===== src/rtl/alu_pkg.sv =====
// ---------------------------------------------------------------------------
// alu_pkg -- shared definitions for the ALU control slice.
//   * ALU operation codes driven on aluSel
//   * MIPS-style opcode / funct values recognised by the decoder
//   * controller state encoding and decoded instruction class
// ---------------------------------------------------------------------------
package alu_pkg;

  // ALU operation codes (only these values ever appear on aluSel)
  localparam logic [3:0] ALU_AND = 4'd0;
  localparam logic [3:0] ALU_OR  = 4'd1;
  localparam logic [3:0] ALU_ADD = 4'd2;
  localparam logic [3:0] ALU_SUB = 4'd6;
  localparam logic [3:0] ALU_SLT = 4'd7;
  localparam logic [3:0] ALU_NOR = 4'd12;

  // Opcodes
  localparam logic [5:0] OP_RTYPE = 6'h00;
  localparam logic [5:0] OP_BEQ   = 6'h04;
  localparam logic [5:0] OP_BNE   = 6'h05;
  localparam logic [5:0] OP_ADDI  = 6'h08;
  localparam logic [5:0] OP_SLTI  = 6'h0A;
  localparam logic [5:0] OP_ANDI  = 6'h0C;
  localparam logic [5:0] OP_ORI   = 6'h0D;
  localparam logic [5:0] OP_LW    = 6'h23;
  localparam logic [5:0] OP_SW    = 6'h2B;

  // R-type funct codes
  localparam logic [5:0] FN_ADD = 6'h20;
  localparam logic [5:0] FN_SUB = 6'h22;
  localparam logic [5:0] FN_AND = 6'h24;
  localparam logic [5:0] FN_OR  = 6'h25;
  localparam logic [5:0] FN_NOR = 6'h27;
  localparam logic [5:0] FN_SLT = 6'h2A;

  // Controller states
  typedef enum logic [2:0] {
    ST_IDLE   = 3'd0,
    ST_DECODE = 3'd1,
    ST_EXEC   = 3'd2,
    ST_MEM    = 3'd3,
    ST_WB     = 3'd4
  } state_t;

  // Decoded instruction class, selects the path through EXEC/MEM/WB
  typedef enum logic [2:0] {
    CLS_RTYPE = 3'd0,
    CLS_ALUI  = 3'd1,
    CLS_LOAD  = 3'd2,
    CLS_STORE = 3'd3,
    CLS_BEQ   = 3'd4,
    CLS_BNE   = 3'd5
  } instClass_t;

endpackage


===== src/rtl/alu_decode.sv =====
// ---------------------------------------------------------------------------
// alu_decode -- purely combinational instruction decoder.
//   opcode, funct : latched instruction fields
//   aluSel        : ALU operation for this instruction
//   srcB          : 0 = register operand, 1 = sign-extended immediate
//   instClass     : path class used by the controller FSM
//   illegal       : opcode/funct combination is not supported
// ---------------------------------------------------------------------------
module alu_decode
  import alu_pkg::*;
(
  input  logic [5:0] opcode,
  input  logic [5:0] funct,
  output logic [3:0] aluSel,
  output logic       srcB,
  output instClass_t instClass,
  output logic       illegal
);

  always_comb begin
    aluSel    = ALU_AND;
    srcB      = 1'b0;
    instClass = CLS_RTYPE;
    illegal   = 1'b0;
    unique case (opcode)
      OP_RTYPE: begin
        instClass = CLS_RTYPE;
        unique case (funct)
          FN_ADD:  aluSel = ALU_ADD;
          FN_SUB:  aluSel = ALU_SUB;
          FN_AND:  aluSel = ALU_AND;
          FN_OR:   aluSel = ALU_OR;
          FN_NOR:  aluSel = ALU_NOR;
          FN_SLT:  aluSel = ALU_SLT;
          default: illegal = 1'b1;
        endcase
      end
      OP_ADDI: begin instClass = CLS_ALUI;  aluSel = ALU_ADD; srcB = 1'b1; end
      OP_ANDI: begin instClass = CLS_ALUI;  aluSel = ALU_AND; srcB = 1'b1; end
      OP_ORI:  begin instClass = CLS_ALUI;  aluSel = ALU_OR;  srcB = 1'b1; end
      OP_SLTI: begin instClass = CLS_ALUI;  aluSel = ALU_SLT; srcB = 1'b1; end
      OP_LW:   begin instClass = CLS_LOAD;  aluSel = ALU_ADD; srcB = 1'b1; end
      OP_SW:   begin instClass = CLS_STORE; aluSel = ALU_ADD; srcB = 1'b1; end
      // Branches compare two registers, so the immediate is not the B operand
      OP_BEQ:  begin instClass = CLS_BEQ;   aluSel = ALU_SUB; end
      OP_BNE:  begin instClass = CLS_BNE;   aluSel = ALU_SUB; end
      default: illegal = 1'b1;
    endcase
    // Keep aluSel at a defined, legal value for unsupported encodings
    if (illegal) begin
      aluSel = ALU_AND;
      srcB   = 1'b0;
    end
  end

endmodule


===== src/rtl/alu_ctrl_fsm.sv =====
// ---------------------------------------------------------------------------
// alu_ctrl_fsm -- multi-cycle control FSM for a small MIPS-style datapath.
//   clk, rst          : clock, synchronous active-high reset
//   instValid/Ready   : instruction handshake (see below)
//   opcode, funct     : instruction fields, latched on accept
//   aZero             : ALU zero flag (combinational from the ALU)
//   memReady          : memory access complete
//   aluSel, srcB      : ALU control, driven in EXEC and MEM
//   memRead/memWrite  : memory strobes, held in MEM until memReady
//   regWrite, regDst, memToReg : write-back control, driven in WB
//   branchTaken       : one-cycle pulse in EXEC for a taken beq/bne
//   illegal           : one-cycle pulse in DECODE for an unsupported op
//   stateDbg          : current FSM state
//
// Handshake: an instruction transfers on a rising clk edge where
// instValid=1 and instReady=1. instReady is high only in IDLE (and never
// while rst=1); instValid is ignored in every other state, so an upstream
// source may hold instValid high and it is simply taken at the next IDLE.
// ---------------------------------------------------------------------------
module alu_ctrl_fsm
  import alu_pkg::*;
(
  input  logic       clk,
  input  logic       rst,
  input  logic       instValid,
  output logic       instReady,
  input  logic [5:0] opcode,
  input  logic [5:0] funct,
  input  logic       aZero,
  input  logic       memReady,
  output logic [3:0] aluSel,
  output logic       srcB,
  output logic       memRead,
  output logic       memWrite,
  output logic       regWrite,
  output logic       regDst,
  output logic       memToReg,
  output logic       branchTaken,
  output logic       illegal,
  output state_t     stateDbg
);

  state_t     state;
  state_t     nextState;
  logic [5:0] opReg;
  logic [5:0] fnReg;

  logic [3:0] decAluSel;
  logic       decSrcB;
  instClass_t decClass;
  logic       decIllegal;

  logic accept;

  alu_decode uDecode (
    .opcode    (opReg),
    .funct     (fnReg),
    .aluSel    (decAluSel),
    .srcB      (decSrcB),
    .instClass (decClass),
    .illegal   (decIllegal)
  );

  assign instReady = (state == ST_IDLE) && !rst;
  assign accept    = instValid && instReady;
  assign stateDbg  = state;

  always_ff @(posedge clk) begin
    if (rst) begin
      state <= ST_IDLE;
      opReg <= 6'd0;
      fnReg <= 6'd0;
    end else begin
      state <= nextState;
      if (accept) begin
        opReg <= opcode;
        fnReg <= funct;
      end
    end
  end

  always_comb begin
    nextState = state;
    unique case (state)
      ST_IDLE:   if (instValid) nextState = ST_DECODE;
      ST_DECODE: nextState = decIllegal ? ST_IDLE : ST_EXEC;
      ST_EXEC: begin
        unique case (decClass)
          CLS_LOAD, CLS_STORE: nextState = ST_MEM;
          CLS_BEQ, CLS_BNE:    nextState = ST_IDLE;
          default:             nextState = ST_WB;
        endcase
      end
      ST_MEM: begin
        if (memReady) nextState = (decClass == CLS_LOAD) ? ST_WB : ST_IDLE;
      end
      ST_WB:   nextState = ST_IDLE;
      default: nextState = ST_IDLE;
    endcase
  end

  // Outputs come from state plus the latched instruction. They are forced
  // low while rst is high so a reset landing in MEM/WB cannot leak a
  // memWrite or regWrite for the aborted instruction in that same cycle.
  always_comb begin
    aluSel      = ALU_AND;
    srcB        = 1'b0;
    memRead     = 1'b0;
    memWrite    = 1'b0;
    regWrite    = 1'b0;
    regDst      = 1'b0;
    memToReg    = 1'b0;
    branchTaken = 1'b0;
    illegal     = 1'b0;
    if (!rst) begin
      unique case (state)
        ST_DECODE: illegal = decIllegal;
        ST_EXEC: begin
          aluSel      = decAluSel;
          srcB        = decSrcB;
          branchTaken = ((decClass == CLS_BEQ) &&  aZero) ||
                        ((decClass == CLS_BNE) && !aZero);
        end
        ST_MEM: begin
          aluSel   = decAluSel;
          srcB     = decSrcB;
          memRead  = (decClass == CLS_LOAD);
          memWrite = (decClass == CLS_STORE);
        end
        ST_WB: begin
          regWrite = 1'b1;
          regDst   = (decClass == CLS_RTYPE);
          memToReg = (decClass == CLS_LOAD);
        end
        default: ;
      endcase
    end
  end

endmodule


===== config.mk =====
export PLATFORM = ihp-sg13g2
export DESIGN_NAME = alu_ctrl_fsm
export DESIGN_NICKNAME = d
export VERILOG_FILES = /design/src/rtl/alu_pkg.sv /design/src/rtl/alu_decode.sv /design/src/rtl/alu_ctrl_fsm.sv
export SDC_FILE = /design/constraint.sdc
export NUM_CORES = 1
export LEC_CHECK = 0
export BUFFER_PORTS_ARGS = -buffer_cell sg13g2_buf_4
export CAP_MARGIN = 20
export CORE_MARGIN = 35
export CORE_UTILIZATION = 40
export CTS_BUF_LIST = sg13g2_buf_8
export CTS_CLUSTER_SIZE = 7
export DETAILED_ROUTE_END_ITERATION = 10
export GPL_ROUTABILITY_DRIVEN = 1
export PLACE_DENSITY_LB_ADDON = 0.05
export REMOVE_ABC_BUFFERS = 1
export SLEW_MARGIN = 10
export SYNTH_ARGS = -nofsm -noshare
export SYNTH_HDL_FRONTEND = slang
export SYNTH_SLANG_ARGS = --single-unit

===== constraint.sdc =====
create_clock -name clk -period 2.6 [get_ports clk]
set_input_delay 0.52 -clock clk [delete_from_list [all_inputs] [get_ports clk]]
set_output_delay 0.52 -clock clk [all_outputs]
set_load 0.005 [all_outputs]

Word level (Yosys, flattened, before mapping). Index checks and enable logic that the tools add are counted.

Eq/ne operators: 24. Muxes and demuxes: 32. Reductions and logical operators: 20.

Operators by type and width (number): 6-bit equality test (second input constant) (8); 4-bit one-hot mux with 5 select lines (2); 6-bit by 4-bit equality test with 1-bit output (second input constant) (4); 1-bit two-way mux (19); 3-bit one-hot mux with 5 select lines (1); 3-bit by 2-bit equality test with 1-bit output (second input constant) (4); 6-bit by 3-bit equality test with 1-bit output (second input constant) (2); 4-bit two-way mux (3); 3-bit one-hot mux with 4 select lines (1); 6-bit OR reduction (2); 3-bit equality test (second input constant) (3); 3-bit two-way mux (3); 2-bit OR reduction (4); 8-bit OR reduction (1); 3-bit logical NOT (2); 6-bit logical NOT (1); 3-bit one-hot mux with 2 select lines (1); 1-bit logical AND (4); 2-bit inequality test (second input constant) (2); 4-bit OR reduction (1); 3-bit by 1-bit equality test with 1-bit output (second input constant) (1); 3-bit OR reduction (1); 1-bit logical NOT (2); 2-bit two-way mux (1); 3 further kinds (3).

Word-level logic and storage cells: 79. Bits of input ports: 17. Flip-flop bits (word level): 15. Output and inout bits: 16.

Logic depth before layout (Yosys ltp). Gate-level depths: netlist of the first run.

Depth in word-level cells: 8. Gate-level depth with buffers: 6. Depth with buffers taken out: 5.

Cells and area by module. From an unflattened synthesis of the first run, not the netlist that was laid out.

Cells, all modules: 130. Area, all modules: 1921.3 µm².

Modules (own cells, without submodules): alu_ctrl_fsm (seq. area each 734.8 µm², cells each 80, area an instance 1449.7 µm², instances 1); alu_decode (seq. area each 0.0 µm², cells each 50, area an instance 471.6 µm², instances 1).

Worst setup path before layout of the first run. OpenSTA, ideal clock, no wires.

Kind: input to output. Start point: input rst. End point: output aluSel[1]. Path buffers: 0. Slack: 1119 ps. Stages on the path: 5. Data arrival time: 961 ps. Data required time: 2080 ps. Path through: nor2_1 and2_1 nand2_1 nand2b_1 nand2_1.

Cells in the longest elaborated chain, start to end: 1.

RTL lines: start, declared (line alu_ctrl_fsm.sv:24) `input logic rst,`; 4-bit two-way mux (line alu_ctrl_fsm.sv:115) `if (!rst) begin`; end, declared (line alu_ctrl_fsm.sv:31) `output logic [3:0] aluSel,`.

Every way passes these cells.

Worst setup path after layout of the first run. Same ends and word-level chain as after synthesis.

==> impl_metrics.yaml, run 1 <==
drt:
  highest_layer: "Metal4"
  metal3WireLength_mm: 2.05
  totalWireLength_mm: 4.45
  wl_metal4_um: 105
  drc: 0
  final_antenna_net_count: 0
  wire_per_inst_um: 26.0
  via_count: 960
  firstDrtPassIters: 4
  via_per_inst: 5.61
  wl_metal2_mm: 2.30
  drt-initial-drc-count: 37
clock_network:
  cts_resized: 0
  cts_buffer_depth: 2
  cts_inserted_buffers: 5
  cts_root_buffer: "buf_8"
  cts_hold_buf: 0
  postCtsSetupRepairBufs: 0
  clk_latency_ps: 140
  htreeDepth: 2
  cts_tree: "done"
  numClockSinks: 15
  cts.clk_slew.worst_paths_ps: 30
cells_and_area:
  final_layout_size_suffix_gt1_share_pct: 24.6
  num_antenna_cells: 0
  area_delta_synth_final_pct: 36.2
  fin_nets: 189
timing:
  fin_skew_ps: 2.54
  worst_pin_slew_ps: 371
  fin_crit_sh_pct: 67.6
  setup_viol: 0
  min_period_ps: 1760
  rsz0062_at_grt: "false"
  drv_fanout: 0
  slew_headroom_pct: 85.2
  drv_slew: 0
  hold_viol_final: 0
  fmax_mhz: 569
  fin_setup_tns_ps: 0
synthesis:
  syn_inst: 118
  ys_seq_area_share_pct: 39.9
  ys_types: 30
  ys_warn_count: 1
  postSynthAreaPerCell_um2: 15.6
  synth_seq_cells: 15
  synth_area_mm2: 0.00184
power_and_ir_drop:
  ir_drop_mv: 1.86
  p_leak_nw: 131
  power_density_mw_per_mm2: 261
  p_total_mw: 0.655
die:
  num_rows: 17
  die_area_mm2: 0.0190
  fp.dieH_um: 138
  num_io_pins: 33
  coreArea_mm2: 0.00435
  initial_core_util_pct: 42.3
  die_w_um: 138
  tap_cells: 0
worst_setup_path:
  criticalPathCategory: "in -> out"
  critPathArrivalTime_ps: 1240
  worst_setup_path_end_kind: "output port"
  crit_fanout: 8
  max_stage_delay_ps: 190
  slowest_stage: "and2_1"
  startpoint_type: "primary input"
  path_cells: "buf_4 -> nor2_1 -> and2_1 -> nand2_1 -> nand2b_1 -> nand2_1 -> buf_4"
  crit_required_ps: 2080
global_routing:
  antenna_found_initial: 0
  overflow: 0
  grt_max_degree: 9
  grt_use_total_pct: 3.20
  grt_pass1_wl_mm: 6.65
  grt_pass1_vias: 954
placement:
  gp_congestion: 0.526
  port-buffer-count: 32
  dp_hpwl_mm: 3.78
flow_run:
  maxCapViolCount: 0
status:
  status: "complete, no violations"
worst_hold_path:
  hold_path.class: "reg -> reg"
[placed cells by master, fill, tap and decap left out, types with 2 or more instances in the layout]
cell      Yosys  final
buf_4         2     32
nor2b_1      15     15
dfrbpq_1     15     15
tiehi         1     15
mux2_1       12     12
nor2_1        9      9
a21oi_1       9      9
nand2_1       7      7
o21ai_1       6      6
inv_1         4      5
buf_8         1      5
buf_1         1      5
nand2b_1      4      4
nand3_1       4      4
and2_1        3      3
a22oi_1       3      3
nor3_1        3      3
nand3b_1      3      3
and4_1        2      2
or2_1         2      2
nand4_1       2      2
and3_1        2      2
[area by class of cell]
class	instances	area, um2
clock buffer	5	118
multi-input combinational	94	1020
inverter	4	21.8
timing repair buffer	37	501
sequential	15	735
tie	15	109
fill	250	1840
clock inverter	1	5.44
[critical path: cells and delay by family]
family / cells / cell delay, ps
buffers and inverters: 2 / 170
and+or+nand+nor: 5 / 540
[worst paths after layout]
| check | startpoint | endpoint | slack (ps) | cells after the start |
|---|---|---|---|---|
| min reg2reg | stateDbg[2]$_SDFFE_PP0P_ | stateDbg[0]$_SDFFE_PP0P_ | 320 | 1 |
| max | rst | aluSel[1] | 840 | 7 |
| max reg2reg | stateDbg[2]$_SDFFE_PP0P_ | opReg[4]$_SDFFE_PP0P_ | 1380 | 5 |
| min | stateDbg[2]$_SDFFE_PP0P_ | stateDbg[0]$_SDFFE_PP0P_ | 320 | 1 |
[through the flow]
step / setup slack (ps) / instance area [um2] / hold slack, ps / std cells / utilization, %
global route: 770 / 2510 / 335 / 171 / 57.7
CTS: 849 / 2510 / 314 / 171 / 57.7
detailed placement: 855 / 2380 / 305 / 165 / 54.8
floorplan: 1120 / 1880 / 285 / 128 / -
global placement: 872 / 2380 / 307 / 165 / 54.8
finish: 843 / 2510 / 316 / 171 / 57.7
[per-layer routing]
| metal | global-route usage, % | vias up |
|---|---|---|
| Metal1 | - | 516 |
| Metal2 | 7.47 | 414 |
| Metal3 | 5.54 | 30 |
| Metal4 | 0 | 0 |
| Metal5 | 0 | - |
[cells by family (layout without fill, tap and decap cells)]
group	after synthesis	count (layout)	synth area share, %
simple gates	61	61	31.7
other cells	1	15	0.394
flops	15	15	39.9
buf+inv	8	47	4.43
compound gates	19	19	9.85
mux	13	13	12.9
xor+xnor	1	1	0.788
[sequential cells by signal (all words and copies together) (netlist names)]
name / flops
fnReg: 6
opReg: 6
stateDbg: 3
[cells in the mapped netlist, drive strengths merged]
cell type | n | share of area, %
or2 | 2 | 0.99
a21oi | 9 | 4.4
and4 | 3 | 2.5
and3 | 2 | 1.4
a21o | 1 | 0.69
mux2 | 13 | 13
inv | 4 | 1.2
nand2b | 4 | 2.0
o21ai | 6 | 3.0
and2 | 3 | 1.5
nand3b | 3 | 2.1
nor3 | 3 | 1.5
a22oi | 3 | 1.8
tiehi | 1 | 0.39
nand2 | 7 | 2.8
nor2b | 16 | 8.1
nand4 | 2 | 1.2
nor4 | 2 | 1.8
nand3 | 4 | 2.0
nor2 | 10 | 4.1
buf | 4 | 3.3
dfrbpq | 15 | 40
xnor2 | 1 | 0.79
[power breakdown]
part,internal (mW),switching (mW)
sequential,0.336,0.0122
clock,0.142,0.0678
combinational,0.0546,0.0419
(Power assumes the default switching activity.)
==> inputs of run 2 (changes only) <==
--- a/config.mk
+++ b/config.mk
@@ -5,6 +5,7 @@
 export SDC_FILE = /design/constraint.sdc
 export NUM_CORES = 1
 export LEC_CHECK = 0
+export ABC_AREA = 1
 export BUFFER_PORTS_ARGS = -buffer_cell sg13g2_buf_4
 export CAP_MARGIN = 20
 export CORE_MARGIN = 35
==> constraint.sdc (replaced) <==
create_clock -name clk -period 1.8 [get_ports clk]
set_input_delay 0.36 -clock clk [delete_from_list [all_inputs] [get_ports clk]]
set_output_delay 0.36 -clock clk [all_outputs]
set_load 0.005 [all_outputs]
==> run 2 against run 1 <==
Against the previous run:
- sequential share of layout area is 0.54 points higher
- clock skew fell by 1.6 ps
- register-to-register slack worse by 680 ps
- non-clock buffer count is 1 lower
- first-iteration DRC count up 43%
- via count increased by 7.2%
- sequential power rose by 48%
- design area down 1.8%
- cell count up 15%
- utilization rose by 3.8 points
- setup slack got worse by 570 ps
- synthesized cell count up 21%
- critical endpoint is now illegal
==> impl_metrics.yaml, run 2 <==
power_and_ir_drop:
  ir_drop_mv: 6.62
  p_total_mw: 0.973
  p_leak_nw: 110
  power_density_mw_per_mm2: 395
synthesis:
  ys_warn_count: 1
  synth_common_cells: "22 x inv_1, 17 x a21oi_1, 16 x nor2_1"
  synth.largest_area_cell: "dfrbpq_1"
  postSynthAreaPerCell_um2: 12.4
  synth_seq_cells: 15
  ys_seq_area_share_pct: 41.3
  syn_inst: 143
  synth_ff_type: "dfrbpq_1"
  synth_most_common_cell: "inv_1"
  yosysTopAreaCellShare_pct: 41.3
  synth_area_leaders: "dfrbpq_1 41%, a21oi_1 8.7%, nand3_1 7.1%"
  synth_area_mm2: 0.00178
  ys_types: 18
clock_network:
  numClockSinks: 15
  cts.clk_slew.worst_paths_ps: 20
  htreeDepth: 2
  cts_root_buffer: "buf_8"
  postCtsSetupRepairBufs: 0
  cts_inserted_buffers: 5
  cts_tree: "done"
  cts_hold_buf: 0
  cts_resized: 0
  cts_buffer_depth: 2
  clk_latency_ps: 140
global_routing:
  overflow: 0
  antenna_found_initial: 0
  grt_max_degree: 9
  grt_use_total_pct: 3.36
  grt_pass1_wl_mm: 6.70
  grt_pass1_vias: 1064
worst_setup_path:
  startpoint_type: "flop"
  crit_required_ps: 1440
  slowest_stage: "dfrbpq_1"
  criticalPathCategory: "reg -> out"
  crit_fanout: 4
  critPathArrivalTime_ps: 1170
  path_cells: "inv_1 -> nor2b_1 -> nand2_1 -> nand2_1 -> nor3_1 -> nand2_1 -> nor3_1 -> buf_4"
  max_stage_delay_ps: 210
  path_delay_family: "simple AND/OR/NAND/NOR gates"
  worst_setup_path_end_kind: "output port"
  crit_top_cell: "nand2_1"
  path_buf_inv: 2
drt:
  wire_per_inst_um: 23.6
  via_count: 1029
  final_antenna_net_count: 0
  wl_metal2_mm: 2.56
  highest_layer: "Metal4"
  firstDrtPassIters: 4
  drc: 0
  via_per_inst: 5.25
  totalWireLength_mm: 4.62
  drt-initial-drc-count: 53
  metal3WireLength_mm: 2.04
  wl_metal4_um: 32
timing:
  fin_skew_ps: 0.970
  fin_setup_tns_ps: 0
  fmax_mhz: 653
  rsz0062_at_grt: "false"
  hold_viol_final: 0
  holdWs_ps: 309
  worst_pin_slew_ps: 234
  drv_fanout: 0
  min_period_ps: 1530
  setup_viol: 0
  slew_headroom_pct: 90.7
  fin_crit_sh_pct: 85.1
  drv_slew: 0
die:
  num_io_pins: 33
  fp.dieH_um: 137
  die_area_mm2: 0.0187
  num_rows: 16
  initial_core_util_pct: 44.4
  tap_cells: 0
  coreArea_mm2: 0.00401
  die_w_um: 137
flow_run:
  maxCapViolCount: 0
placement:
  dp_hpwl_mm: 3.85
  gp_congestion: 0.503
  placed_cell_area_mm2: 0.00234
  port-buffer-count: 32
cells_and_area:
  num_antenna_cells: 0
  layout_common_cells: "32 x buf_4, 23 x inv_1, 17 x a21oi_1, 16 x nor2_1"
  final_layout_size_suffix_gt1_share_pct: 23.0
  fin_nets: 214
  final_area_mm2: 0.00246
  final_common_cell: "buf_4"
  seq_area_um2: 735
  multiInputGateArea_um2: 860
  fillCellCount: 235
  area_delta_synth_final_pct: 38.3
status:
  status: "complete, no violations"
worst_hold_path:
  hold_path.class: "reg -> reg"
==> run 2: kinds of logic (layout without fill, tap and decap cells) <==
| group | Yosys count | count (layout) | share of synthesized area [%] |
|---|---|---|---|
| DFF | 15 | 15 | 41.3 |
| AOI/OAI and AO/OA | 31 | 31 | 15.8 |
| other | 1 | 15 | 0.408 |
| and+or+nand+nor | 68 | 68 | 32.5 |
| buffers and inverters | 28 | 67 | 9.99 |
==> run 2: cell type report <==
class	count	area share (%)
Multi-Input combinational cell	99	34.9
Sequential cell	15	29.8
Timing Repair Buffer	36	20.0
Inverter	25	5.75
Clock buffer	5	4.79
Tie cell	15	4.42
Clock inverter	1	0.221
==> run 2: layer usage <==
metal   track usage [%]  up-vias
Metal1                -      572
Metal2             8.39      451
Metal3             5.38        6
Metal4                0        0
Metal5                0        -
==> run 2: metrics by stage <==
stage / cells / util (%) / setup WS [ps]
2_1_floorplan: 154 / - / 697
3_3_place_gp: 190 / 58.4 / 436
3_5_place_dp: 190 / 58.4 / 425
4_1_cts: 196 / 61.5 / 266
5_1_grt: 196 / 61.5 / 172
6_report: 196 / 61.5 / 269
==> run 2: worst register-to-register path, stage by stage, from the launching register on <==
cell and delay [ps]:
dfrbpq_1 190, inv_2 50, nand2_2 60, nor2_2 80, inv_2 50, nor2_2 80, nand2_2 110, buf_1 170
o21ai_1 130, a21oi_1 50
==> run 2: path summary, 6_finish.rpt <==
check / start / end / slack, ps / cells past startpoint
setup / recovery: opReg[4]$_SDFFE_PP0P_ / illegal / 270 / 8
hold / removal: fnReg[5]$_SDFFE_PP0P_ / fnReg[5]$_SDFFE_PP0P_ / 310 / 2
setup reg to reg: stateDbg[1]$_SDFFE_PP0P_ / fnReg[5]$_SDFFE_PP0P_ / 700 / 9
hold reg to reg: fnReg[5]$_SDFFE_PP0P_ / fnReg[5]$_SDFFE_PP0P_ / 310 / 2
==> run 2: power breakdown <==
group | internal (mW) | switching, mW | total [mW]
Combinational | 0.0655 | 0.0916 | 0.157
Clock | 0.205 | 0.0958 | 0.301
Sequential | 0.496 | 0.0189 | 0.515
